--- config.mk ---
export PLATFORM = asap7
export DESIGN_NAME = gestor_tablero
export DESIGN_NICKNAME = d
export VERILOG_FILES = /design/src/rtl/gestor_tablero.sv
export SDC_FILE = /design/constraint.sdc
export NUM_CORES = 1
export LEC_CHECK = 0
export ABC_AREA = 1
export BUFFER_PORTS_ARGS = -buffer_cell BUFx2_ASAP7_75t_R
export CORE_MARGIN = 2.5
export CORE_UTILIZATION = 53
export CORNER = WC
export DETAILED_ROUTE_END_ITERATION = 10
export GPL_ROUTABILITY_DRIVEN = 0
export PLACE_DENSITY = 0.79
export SYNTH_ARGS = -nofsm -noshare
export SYNTH_HDL_FRONTEND = slang
export SYNTH_SLANG_ARGS = --single-unit
--- constraint.sdc ---
# times in ps, capacitances in fF
create_clock -name clk -period 426 [get_ports clk]
set_clock_uncertainty 10 [all_clocks]
set_input_delay 42.6 -clock clk [delete_from_list [all_inputs] [get_ports clk]]
set_output_delay 42.6 -clock clk [all_outputs]
set_load 2 [all_outputs]
--- src/rtl/gestor_tablero.sv ---
// gestor_tablero: Connect-4 board writer. Owns the FILAS x COLUMNAS board,
// applies gravity one row per cycle, writes the mover's piece, then samples
// the external win detector to decide between next turn, win and draw.
// Optional build macro TURNO_TIMEOUT_EN adds an idle-turn forfeit timer.
module gestor_tablero #(
    parameter int FILAS           = 6,
    parameter int COLUMNAS        = 7,
    parameter int JUGADOR_INICIAL = 1,
    parameter int TIEMPO_TURNO    = 50_000_000
) (
    input  logic       clk,
    input  logic       rst_n,
    input  logic       nuevo_juego,
    input  logic       soltar,
    input  logic [2:0] columna,
    input  logic       hay_ganador,
    input  logic [1:0] jugador_ganador,
    output logic [1:0] tablero [0:FILAS-1][0:COLUMNAS-1],
    output logic [1:0] jugador_actual,
    output logic       listo,
    output logic       movimiento_ok,
    output logic       columna_llena,
    output logic       columna_invalida,
    output logic       fin_juego,
    output logic [1:0] ganador,
    output logic       empate,
    output logic       turno_perdido
);
    typedef enum logic [2:0] {ESPERA, BUSCAR, ESCRIBIR, EVALUAR, FIN} estado_t;

    localparam int            FW           = (FILAS > 1) ? $clog2(FILAS) : 1;
    localparam logic [FW-1:0] FILA_FONDO   = FW'(FILAS - 1);
    localparam logic [3:0]    NUM_COLS     = 4'(COLUMNAS);
    localparam logic [5:0]    TOTAL_FICHAS = 6'(FILAS * COLUMNAS);
    localparam logic [1:0]    JUG_INI      = 2'(JUGADOR_INICIAL);

    estado_t       state_q, state_d;
    logic [2:0]    col_q, col_d;
    // fila_q walks up from the bottom row and, once a free cell is found,
    // stays put as the target row for the write.
    logic [FW-1:0] fila_q, fila_d;
    logic [5:0]    fichas_q, fichas_d;
    logic [1:0]    jugador_q, jugador_d;
    logic          fin_q, fin_d;
    logic [1:0]    ganador_q, ganador_d;
    logic          empate_q, empate_d;
    logic          invalida_q, invalida_d;
    logic [1:0]    tablero_q [0:FILAS-1][0:COLUMNAS-1];
    logic [1:0]    tablero_d [0:FILAS-1][0:COLUMNAS-1];
    logic          celda_libre;
`ifdef TURNO_TIMEOUT_EN
    localparam int            TW     = $clog2(TIEMPO_TURNO + 1);
    localparam logic [TW-1:0] LIMITE = TW'(TIEMPO_TURNO - 1);
    logic [TW-1:0] timer_q, timer_d;
    logic          perdido;
`endif

    function automatic logic [1:0] otro_jugador(input logic [1:0] j);
        return (j == 2'd1) ? 2'd2 : 2'd1;
    endfunction

    assign celda_libre = (tablero_q[fila_q][col_q] == 2'd0);

    // Move sequencer: next state, single-cell board update and status pulses.
    always_comb begin
        state_d       = state_q;
        col_d         = col_q;
        fila_d        = fila_q;
        fichas_d      = fichas_q;
        jugador_d     = jugador_q;
        fin_d         = fin_q;
        ganador_d     = ganador_q;
        empate_d      = empate_q;
        invalida_d    = 1'b0;
        tablero_d     = tablero_q;
        listo         = 1'b0;
        movimiento_ok = 1'b0;
        columna_llena = 1'b0;
`ifdef TURNO_TIMEOUT_EN
        timer_d       = '0;
        perdido       = 1'b0;
`endif
        case (state_q)
            ESPERA: begin
                listo = 1'b1;
                if (soltar) begin
                    if ({1'b0, columna} < NUM_COLS) begin
                        col_d   = columna;
                        fila_d  = FILA_FONDO;
                        state_d = BUSCAR;
                    end else begin
                        invalida_d = 1'b1;
                    end
                end
`ifdef TURNO_TIMEOUT_EN
                else if (timer_q == LIMITE) begin
                    perdido   = 1'b1;
                    jugador_d = otro_jugador(jugador_q);
                end else begin
                    timer_d = timer_q + TW'(1);
                end
`endif
            end
            BUSCAR: begin
                if (celda_libre) begin
                    state_d = ESCRIBIR;
                end else if (fila_q == '0) begin
                    columna_llena = 1'b1;
                    state_d       = ESPERA;
                end else begin
                    fila_d = fila_q - FW'(1);
                end
            end
            ESCRIBIR: begin
                tablero_d[fila_q][col_q] = jugador_q;
                fichas_d                 = fichas_q + 6'd1;
                state_d                  = EVALUAR;
            end
            EVALUAR: begin
                // The detector has had one full cycle to see the new piece.
                if (hay_ganador) begin
                    ganador_d = jugador_ganador;
                    fin_d     = 1'b1;
                    state_d   = FIN;
                end else if (fichas_q == TOTAL_FICHAS) begin
                    empate_d = 1'b1;
                    fin_d    = 1'b1;
                    state_d  = FIN;
                end else begin
                    jugador_d     = otro_jugador(jugador_q);
                    movimiento_ok = 1'b1;
                    state_d       = ESPERA;
                end
            end
            FIN: begin
                state_d = FIN;
            end
            default: state_d = ESPERA;
        endcase

        // A new game overrides whatever the sequencer decided this cycle.
        if (nuevo_juego) begin
            state_d       = ESPERA;
            col_d         = '0;
            fila_d        = '0;
            fichas_d      = '0;
            jugador_d     = JUG_INI;
            fin_d         = 1'b0;
            ganador_d     = 2'd0;
            empate_d      = 1'b0;
            invalida_d    = 1'b0;
            movimiento_ok = 1'b0;
            columna_llena = 1'b0;
            for (int f = 0; f < FILAS; f++) begin
                for (int c = 0; c < COLUMNAS; c++) begin
                    tablero_d[f][c] = 2'd0;
                end
            end
`ifdef TURNO_TIMEOUT_EN
            timer_d = '0;
            perdido = 1'b0;
`endif
        end
    end

    // State, board and game-status registers with asynchronous clear.
    always_ff @(posedge clk or negedge rst_n) begin
        if (!rst_n) begin
            state_q    <= ESPERA;
            col_q      <= '0;
            fila_q     <= '0;
            fichas_q   <= '0;
            jugador_q  <= JUG_INI;
            fin_q      <= 1'b0;
            ganador_q  <= 2'd0;
            empate_q   <= 1'b0;
            invalida_q <= 1'b0;
            for (int f = 0; f < FILAS; f++) begin
                for (int c = 0; c < COLUMNAS; c++) begin
                    tablero_q[f][c] <= 2'd0;
                end
            end
`ifdef TURNO_TIMEOUT_EN
            timer_q    <= '0;
`endif
        end else begin
            state_q    <= state_d;
            col_q      <= col_d;
            fila_q     <= fila_d;
            fichas_q   <= fichas_d;
            jugador_q  <= jugador_d;
            fin_q      <= fin_d;
            ganador_q  <= ganador_d;
            empate_q   <= empate_d;
            invalida_q <= invalida_d;
            tablero_q  <= tablero_d;
`ifdef TURNO_TIMEOUT_EN
            timer_q    <= timer_d;
`endif
        end
    end

    assign tablero          = tablero_q;
    assign jugador_actual   = jugador_q;
    assign fin_juego        = fin_q;
    assign ganador          = ganador_q;
    assign empate           = empate_q;
    assign columna_invalida = invalida_q;
`ifdef TURNO_TIMEOUT_EN
    assign turno_perdido    = perdido;
`else
    // No timer is built; the expression is constant 0 for any legal TIEMPO_TURNO.
    assign turno_perdido    = (TIEMPO_TURNO < 0);
`endif
endmodule

==> summary.txt, run 1 <==
Timing
  • Fin Setup TNS: -630 ps
  • Remaining max-slew budget at the tightest pin: 45.1%
  • Crit path time final: 574 ps
  • Setup repair after global routing missed its margin: yes
  • Finish-stage setup viols: 7
  • Highest achievable clock rate: 1740 MHz
  • Tightest Pin Transition: 176 ps
  • Hold violation count in the final report: 0
  • Final period util: 135%
  • Crit path setup slack, layout: -148 ps
  • Pins over their slew limit: 0

Synth
  • Gate count after technology mapping: around 730
  • Post-synthesis area per instance: roughly 0.13 µm²
  • Dominant synthesized flop cell: DFFASRHQNx1_ASAP7_75t_R
  • Portion of the post-synthesis area used by sequential elements: 43.0%
  • Synth area leaders: DFFASRHQNx1_ASAP7_75t_R, AO32x1_ASAP7_75t_R, BUFx2_ASAP7_75t_R, INVx1_ASAP7_75t_R, OA21x2_ASAP7_75t_R
  • Post-Synthesis Cell Area: 93.3 µm²
  • Yosys top cell area share: 43.0%
  • Leading cell types by count after synthesis: INVx1_ASAP7_75t_R, BUFx2_ASAP7_75t_R, DFFASRHQNx1_ASAP7_75t_R, AO32x1_ASAP7_75t_R, OA21x2_ASAP7_75t_R
  • Synth warn: 1
  • Yosys cell types: 32
  • Flop and latch count out of synthesis: roughly 110
  • Library cell with the largest summed area after synthesis: DFFASRHQNx1_ASAP7_75t_R
  • Async S/R FF share, synth: 100%
  • Library cell with the highest instance count after synthesis: INVx1_ASAP7_75t_R

Finish
  • Total number of nets in the final design: 942
  • Antenna cell count: 0
  • Utilization of the core after routing: 64.2%
  • Fraction of final layout cells sized beyond drive strength 1: a little over a third
  • Final cell area excluding filler cells: 110 µm²
  • Fill cell instance count of the final layout: 956
  • Area Overhead vs Synth: 18.0%

Setup path
  • Critical path required time: around 370 ps
  • Critical path start-end classification: register to primary output
  • Cell type with the highest occurrence count on the critical path: NOR2x1_ASAP7_75t_R
  • CP Buf/Inv Count: 4
  • CP Launch Type: register
  • Worst Path Max Fanout: 6
  • Slowest stage cell on the critical path: DFFASRHQNx1_ASAP7_75t_R
  • Largest stage delay on the critical path: 98 ps
  • Crit path cell chain: BUFx3, INVx6, BUFx6f, NAND2x1, OAI21x1, NOR2x1, NOR2x1, NOR2x1, AOI21x1, OAI21x1, AND3x2, BUFx6f
  • Endpoint type of the worst setup path: primary output
  • Arr. time, crit path: approximately 520 ps
  • Cell family with most CP delay: simple AND/OR/NAND/NOR gates

Drt
  • Detail Route Antenna Nets: 0
  • Detailed-router iteration count before antenna repair: 4
  • DRT M2 WL: around 730 µm
  • Routed via count: 7326
  • M3 layer wire length in the routed design: 1290 µm
  • Sum of routed wire length over all layers: 2420 µm
  • Detailed-route vias per instance: 7.09
  • Average wire per cell in the routed design: approximately 2.3 µm
  • Remaining design rule violation count: 0
  • M4 wire len: approximately 350 µm
  • Number of DRC markers in iteration 0: approximately 230

Floorplan
  • Initial Util: 54.4%
  • Number of top-level pins: 105
  • Core Box Area: 171 µm²
  • Height of the die: 18.3 µm
  • Placement row count: 48
  • Die area: 334 µm²
  • Width of the die: 18.3 µm

Placement
  • Hpwl dp: 1740 µm
  • Instance area at placement: 104 µm²
  • Worst slack at placement: -63.2 ps
  • Quantity of I/O buffers inserted on ports: 103

GRT
  • Gr ovfl total: 0
  • Vias in the first global route: 6527
  • Total global routing track utilization: 8.53%
  • Maximum number of pins on one net before global-route repair: 44
  • Global-route wire length before repair: 3610 µm

Clock network
  • Count of clock tree sinks: 106
  • Number of H-tree levels: 3
  • Clock transition at path regs: 48 ps
  • Clock root buffer master: BUFx4_ASAP7_75t_R
  • Maximum clock path buffer count: 2
  • TritonCTS clock tree: built
  • Latest clock arrival within the worst-skew pair: 102 ps
  • Cts bufs inserted: 9

Hold path
  • Worst min-delay path class: input pin to register

Job
  • Max-cap viol count: 0

Run status
  • Outcome: finished with violations
  • Failing checks: negative setup slack

Power
  • Worst ir drop on vdd: 2.80 mV
  • Power per cell area: 6720 nW/µm²
  • LEAKAGE: ~1200 nW
  • Final Total Pwr: about 740 µW
==> cell families (layout without fill, tap and decap cells) <==
| group | count (synthesis) | count (layout) | synth area share (%) |
|---|---|---|---|
| AO/OA/AOI/OAI | 199 | 199 | 23.8 |
| other | 2 | 107 | 0.0937 |
| flip-flops | 106 | 106 | 43.0 |
| buffers and inverters | 264 | 363 | 16.9 |
| AND/OR/NAND/NOR | 162 | 162 | 16.1 |
==> flip-flops by register name, indices dropped and copies added (netlist names), 2 cells and up <==
register and count:
col_q 3, fichas_q 6, fila_q 3, ganador 2, jugador_actual 2, state_q 3
tablero 84
==> report_power, final <==
part / internal [mW] / leakage (nW) / switching (mW) / total (mW)
clock network: 0.0466 / 29.8 / 0.0833 / 0.130
registers: 0.149 / 195 / 0.00861 / 0.157
logic: 0.186 / 976 / 0.266 / 0.453
total: 0.381 / 1200 / 0.358 / 0.741
==> final timing paths <==
kind	startpoint	endpoint	slack, ps	depth (start not counted)
min reg2reg	jugador_actual[1]	jugador_actual[1]	82	1
min in group asynchronous	rst_n	jugador_actual[0]	23	5
max reg2reg	fila_q[0]	fila_q[1]	-117	14
max	fila_q[0]	columna_llena	-148	12
max in group asynchronous	rst_n	fila_q[0]	310	5
min	columna[0]	col_q[0]	7	4
==> cells in the final DEF, fill, tap and decap left out, types with 3 or more instances in the layout <==
| master | n |
|---|---|
| TIEHIx1_ASAP7_75t_R | 106 |
| INVx6_ASAP7_75t_R | 3 |
| AO21x1_ASAP7_75t_R | 10 |
| NOR2x2_ASAP7_75t_R | 9 |
| AO32x1_ASAP7_75t_R | 85 |
| OR3x1_ASAP7_75t_R | 5 |
| BUFx2_ASAP7_75t_R | 172 |
| AND3x1_ASAP7_75t_R | 33 |
| INVx1_ASAP7_75t_R | 121 |
| OAI21x1_ASAP7_75t_R | 27 |
| INVx2_ASAP7_75t_R | 15 |
| BUFx3_ASAP7_75t_R | 19 |
| BUFx4_ASAP7_75t_R | 10 |
| BUFx5_ASAP7_75t_R | 3 |
| NAND2x2_ASAP7_75t_R | 3 |
| NAND2x1_ASAP7_75t_R | 45 |
| OA21x2_ASAP7_75t_R | 52 |
| AOI21x1_ASAP7_75t_R | 23 |
| BUFx6f_ASAP7_75t_R | 12 |
| NOR2x1_ASAP7_75t_R | 32 |
| DFFASRHQNx1_ASAP7_75t_R | 106 |
| INVx4_ASAP7_75t_R | 3 |
| AND2x2_ASAP7_75t_R | 26 |
==> metal layers <==
metal  up-vias  share of wire, %  global-route usage (%)
M1        2646                 -                       -
M2        3978                30                    16.9
M3         616                53                    18.8
M4          84                15                    3.80
M5           2               2.1                    1.51
M6           0                 0                       0
M7           -                 0                       0
==> worst register-to-register path: stages, from the launching register on <==
cell,delay (ps)
DFFASRHQNx1_ASAP7_75t_R,104
BUFx3_ASAP7_75t_R,47
NOR2x2_ASAP7_75t_R,34
INVx1_ASAP7_75t_R,23
OAI21x1_ASAP7_75t_R,21
NOR2x1_ASAP7_75t_R,21
AOI21x1_ASAP7_75t_R,21
NOR2x1_ASAP7_75t_R,30
NAND3x2_ASAP7_75t_R,26
OAI21x1_ASAP7_75t_R,26
BUFx2_ASAP7_75t_R,34
BUFx3_ASAP7_75t_R,28
OAI21x1_ASAP7_75t_R,38
NOR2x1_ASAP7_75t_R,39
NOR2x2_ASAP7_75t_R,19
==> final cells by class <==
class | count | area [µm²] | area share [%]
well taps | 96 | 2.80 | 2.54
tie cells | 107 | 4.68 | 4.25
repair buffers | 206 | 16.3 | 14.8
flip-flops and latches | 106 | 40.2 | 36.5
clock buffers | 11 | 1.20 | 1.09
clock inverters | 5 | 0.773 | 0.702
multi-input cells | 361 | 37.6 | 34.1
inverters | 141 | 6.60 | 6.00
==> per-stage QoR <==
step                hold slack, ps  cells
floorplan                    -10.2    838
global placement              63.3    977
detailed placement            63.0    977
CTS                           2.40   1024
global route                  1.71   1033
finish                        7.12   1033
==> timing repair <==
action,in CTS,in global routing
endpoints found under the hold margin,53,1
setup buffers,13,8
pin swaps,8,13
endpoints found under the setup margin,51,78
hold buffers,18,1
Note: power is estimated with default switching activity, not from simulation.
==> inputs of run 2 (changes only) <==
Settings changed: BUFFER_PORTS_ARGS -buffer_cell BUFx2_ASAP7_75t_R to unset, CAP_MARGIN set to 0, CORE_UTILIZATION 53 to 55, DONT_BUFFER_PORTS set to 1, PLACE_DENSITY 0.79 to 0.73.
Clock period 426 ps to 735 ps, I/O delays scaled along.
==> summary.txt, run 2 (synthesis results as in run 1) <==
Run status
  • Outcome: finished with violations
  • Failing checks: negative hold slack, max-slew violations

GRT
  • Total global routing track utilization: 8.52%
  • Global-route wire length before repair: between 3000 and 4000 µm
  • Gr ovfl total: 0
  • M4 GRT Util: 4.28%
  • Maximum number of pins on one net before global-route repair: 107
  • Global routing M2 resource utilization: 16.4%
  • Global routing usage on M3: 18.1%
  • Global routing's busiest layer: M3
  • Vias in the first global route: 5859

Clock network
  • TritonCTS clock tree: built
  • Latest clock arrival within the worst-skew pair: 101 ps
  • Clock root buffer master: BUFx4_ASAP7_75t_R
  • Count of clock tree sinks: 106
  • Clock transition at path regs: between 40 and 50 ps
  • Post-CTS Setup Inserts: 0
  • Number of H-tree levels: 3
  • Cts-stage hold buffer count: 13
  • Maximum clock path buffer count: 2
  • Cts bufs inserted: 9

Timing
  • Fin Setup TNS: 0 ps
  • Pins over their slew limit: 20
  • Finish-stage setup viols: 0
  • Remaining max-slew budget at the tightest pin: -4.12%
  • Setup repair after global routing missed its margin: no
  • Final period util: a little over nine tenths
  • Crit path setup slack, layout: 37.9 ps
  • Hold violation count in the final report: 5
  • Min Hold Slack: -11.3 ps
  • Crit path time final: between 600 and 700 ps
  • Tightest Pin Transition: 333 ps
  • Highest achievable clock rate: 1430 MHz

Setup path
  • Critical path start-end classification: register to primary output
  • Slowest stage cell on the critical path: DFFASRHQNx1_ASAP7_75t_R
  • Critical path required time: 652 ps
  • CP Launch Type: register
  • Arr. time, crit path: 614 ps
  • Endpoint type of the worst setup path: primary output
  • Cell family with most CP delay: simple AND/OR/NAND/NOR gates
  • Worst Path Max Fanout: 9
  • CP Buf/Inv Count: 2
  • Largest stage delay on the critical path: 167 ps
  • Crit path cell chain: INVx6, NOR2x1, NAND2x1, NAND2x1, INVx1, OAI21x1, AOI21x1, AOI21x1, OAI21x1, AND3x1

Drt
  • Detailed-route vias per instance: 7.85
  • Detailed-router iteration count before antenna repair: 4
  • Remaining design rule violation count: 0
  • Average wire per cell in the routed design: 2.76 µm
  • Number of DRC markers in iteration 0: 241
  • Detail Route Antenna Nets: 0
  • Routed via count: 6616
  • Sum of routed wire length over all layers: 2330 µm

Power
  • Power per cell area: 3800 nW/µm²
  • LEAKAGE: 814 nW
  • Final Total Pwr: roughly 360 µW
  • Worst ir drop on vdd: 1.33 mV

Placement
  • Quantity of I/O buffers inserted on ports: 0
  • Hpwl dp: around 1700 µm
  • Instance area at placement: 91.6 µm²
  • Worst slack at placement: 147 ps

Floorplan
  • Placement row count: 47
  • Die area: between 300 and 400 µm²
  • Width of the die: 18.0 µm
  • Core Box Area: 164 µm²
  • Number of top-level pins: 105
  • Initial Util: 56.8%
  • Height of the die: 18.0 µm

Finish
  • Number of flip-flops under the largest register name: 84
  • Fraction of final layout cells sized beyond drive strength 1: 17.2%
  • Antenna cell count: 0
  • Total number of nets in the final design: 754
  • Final cell area excluding filler cells: about 94 µm²
  • Most common library cell in the layout ignoring fill and taps: INVx1_ASAP7_75t_R
  • Top library cells by usage in the layout, fill and taps aside: INVx1_ASAP7_75t_R, DFFASRHQNx1_ASAP7_75t_R, TIEHIx1_ASAP7_75t_R
  • Fill cell instance count of the final layout: 875
  • Area Overhead vs Synth: 0.890%

Job
  • Max-cap viol count: 0

Hold path
  • Worst min-delay path class: input pin to asynchronous set/reset pin
## run 2: changes by cell type in the layout (fill, tap and decap cells not counted), moves of 10 or more
cell,delta
BUFx3_ASAP7_75t_R,-19
INVx1_ASAP7_75t_R,+12
BUFx6f_ASAP7_75t_R,-12
BUFx2_ASAP7_75t_R,-154
INVx2_ASAP7_75t_R,-10
## run 2: per-layer routing
metal	wire [µm]	part of all wire, %	up-vias
M7	1	0.043	-
M6	0	0	2
M5	117	5.0	2
M4	378	16	120
M3	1190	51	677
M2	640	27	3545
M1	-	-	2270
## run 2: final timing paths
path	endpoint	from	slack [ps]	depth (start not counted)
worst max-delay path	columna_llena	fila_q[0]	38	10
worst min register to register	jugador_actual[1]	jugador_actual[1]	81	1
worst max register to register	fila_q[1]	fila_q[2]	133	10
min in group clk	jugador_actual[1]	hay_ganador	4	3
max in group asynchronous	tablero[24]	rst_n	598	2
worst min-delay path	ganador[0]	rst_n	-11	2
## run 2: cell type report
class / count / area (µm²) / area share (%)
Clock inverter: 6 / 0.510 / 0.542
Timing Repair Buffer: 18 / 1.41 / 1.50
Inverter: 141 / 6.40 / 6.80
Tie cell: 107 / 4.68 / 4.97
Tap cell: 94 / 2.74 / 2.91
Clock buffer: 10 / 0.991 / 1.05
Sequential cell: 106 / 40.2 / 42.7
Multi-Input combinational cell: 361 / 37.3 / 39.6
## run 2: through the flow
step	cells	hold slack (ps)	util [%]
floorplan	838	20.7	-
global placement	814	39.9	55.7
detailed placement	814	39.2	55.7
CTS	843	2.49	57.3
global route	843	0.997	57.3
finish	843	-11.3	57.3
## run 2: where the power goes
| group | internal (mW) | switching, mW | leakage, nW |
|---|---|---|---|
| Sequential | 0.0862 | 0.0129 | 195 |
| Clock | 0.0218 | 0.0449 | 23.9 |
| Combinational | 0.0620 | 0.129 | 595 |
| Total | 0.170 | 0.187 | 814 |
==> inputs of run 3 (changes only) <==
Settings changed: CTS_BUF_LIST set to BUFx2_ASAP7_75t_R.
==> summary.txt, run 3 (synthesis results as in run 1) <==
Drt
  • M3 layer wire length in the routed design: 1190 µm
  • Sum of routed wire length over all layers: approximately 2300 µm
  • Routed via count: ~6600
  • M4 wire len: around 360 µm
  • Average wire per cell in the routed design: 2.71 µm
  • DRT M2 WL: 654 µm
  • Number of DRC markers in iteration 0: 257
  • Remaining design rule violation count: 0
  • Detailed-router iteration count before antenna repair: 4
  • Detailed-route vias per instance: between 7 and 8
  • Top routing layer used: M5
  • Detail Route Antenna Nets: 0

Hold path
  • Hold path endpoint: ganador[0]
  • Startpoint of the lowest-slack hold path: jugador_ganador[0]
  • Instance count along the most critical hold path: 4
  • Worst min-delay path class: input pin to register

Placement
  • Quantity of I/O buffers inserted on ports: 0
  • Hpwl dp: 1730 µm

Timing
  • Crit path time final: 691 ps
  • Final period util: 94.0%
  • Remaining max-slew budget at the tightest pin: between 20 and 25%
  • Fin Setup TNS: 0 ps
  • Finish-stage setup viols: 0
  • Highest achievable clock rate: about 1400 MHz
  • Setup repair after global routing missed its margin: no
  • Pins over their slew limit: 0
  • Hold violation count in the final report: 0
  • Tightest Pin Transition: between 200 and 250 ps

Power
  • LEAKAGE: 828 nW
  • Worst ir drop on vdd: 1.28 mV
  • Power per cell area: 3730 nW/µm²
  • Final Total Pwr: 354 µW

Setup path
  • Critical path start-end classification: register to primary output
  • Arr. time, crit path: 607 ps
  • Endpoint type of the worst setup path: primary output
  • Worst Path Max Fanout: 11
  • Critical path required time: approximately 650 ps
  • Number of cells on the worst reg-to-reg path: 10
  • Reg2reg setup slack: 123 ps
  • CP Launch Type: register
  • Largest stage delay on the critical path: 172 ps
  • Reg2reg start: fila_q[2]
  • Crit path cell chain: NAND2x1, INVx1, OAI21x1, AOI21x1, NOR2x1, AOI21x1, OAI21x1, AND3x1
  • Cell family with most CP delay: flip-flops
  • CP Buf/Inv Count: 1
  • Slowest stage cell on the critical path: DFFASRHQNx1_ASAP7_75t_R
  • Reg2Reg Capture Point: fila_q[1]

Finish
  • Antenna cell count: 0
  • Top library cells by usage in the layout, fill and taps aside: INVx1_ASAP7_75t_R, DFFASRHQNx1_ASAP7_75t_R, TIEHIx1_ASAP7_75t_R
  • Most common library cell in the layout ignoring fill and taps: INVx1_ASAP7_75t_R
  • Total number of nets in the final design: 767
  • Number of flip-flops under the largest register name: 84
  • Area Overhead vs Synth: 1.72%
  • Fraction of final layout cells sized beyond drive strength 1: 18.6%

Floorplan
  • Die area: between 300 and 400 µm²
  • Width of the die: 18.0 µm
  • Number of top-level pins: 105
  • Initial Util: 56.8%
  • Placement row count: 47
  • Height of the die: 18.0 µm
  • Core Box Area: 164 µm²

Clock network
  • Number of H-tree levels: 3
  • TritonCTS clock tree: built
  • Clock transition at path regs: 77 ps
  • Cts bufs inserted: 9
  • Count of clock tree sinks: 106
  • Clock root buffer master: BUFx2_ASAP7_75t_R
  • Latest clock arrival within the worst-skew pair: 115 ps
  • Maximum clock path buffer count: 2

GRT
  • Total global routing track utilization: about 8.5%
  • Maximum number of pins on one net before global-route repair: 97
  • Vias in the first global route: 5923
  • Global-route wire length before repair: between 3000 and 4000 µm
  • Gr ovfl total: 0

Run status
  • Outcome: finished clean

Job
  • Max-cap viol count: 0
[run 3: how the worst max path moves through the flow]
| stage | cells past startpoint | slack [ps] | to | start |
|---|---|---|---|---|
| after global routing | 8 | 8 | columna_llena | fila_q[2] |
| after global placement | 10 | 155 | fila_q[2] | fila_q[0] |
| after floorplan | 11 | 256 | columna_llena | fila_q[0] |
| after detailed placement | 10 | 147 | fila_q[0] | fila_q[2] |
| final | 8 | 44 | columna_llena | fila_q[2] |
| after CTS | 10 | 15 | columna_llena | fila_q[0] |
[run 3: stage by stage]
stage / area, µm² / worst slack (ps) / util [%] / instances / hold slack (ps)
4_1_cts: 94.7 / 14.8 / 57.6 / 854 / 8.61
5_1_grt: 94.9 / 7.89 / 57.7 / 856 / 5.20
2_1_floorplan: 97.9 / 256 / - / 838 / 20.7
6_report: 94.9 / 44.0 / 57.7 / 856 / 14.4
3_3_place_gp: 91.6 / 155 / 55.7 / 814 / 39.9
3_5_place_dp: 91.6 / 147 / 55.7 / 814 / 39.2
[run 3: cell type report]
type	instances	area, µm²
repair buffers	31	2.45
tie cells	107	4.68
clock inverters	6	0.510
multi-input cells	361	37.3
inverters	141	6.40
fillers	876	69.5
well taps	94	2.74
clock buffers	10	0.729
flip-flops and latches	106	40.2
[run 3: what timing repair did]
action | in CTS | in global routing
hold buffers | 24 | 0
hold endpoints to repair | 119 | 0
setup endpoints to repair | 0 | 1
setup buffers | 0 | 2
[run 3: where the power goes]
part,total (mW),leakage (nW),internal (mW),switching (mW)
clock network,0.0593,17.6,0.0146,0.0447
logic,0.198,616,0.0647,0.133
registers,0.0966,195,0.0862,0.0102
[run 3: worst min-delay path: stages]
cell and delay (ps):
BUFx2_ASAP7_75t_R 23, AND3x1_ASAP7_75t_R 23, BUFx2_ASAP7_75t_R 27, AO21x1_ASAP7_75t_R 26
[run 3: metal layers]
layer	GRT usage, %	vias up
M1	-	2296
M2	16.5	3567
M3	18.1	658
M4	4.30	116
M5	2.61	0
M6	0	0
M7	0	-
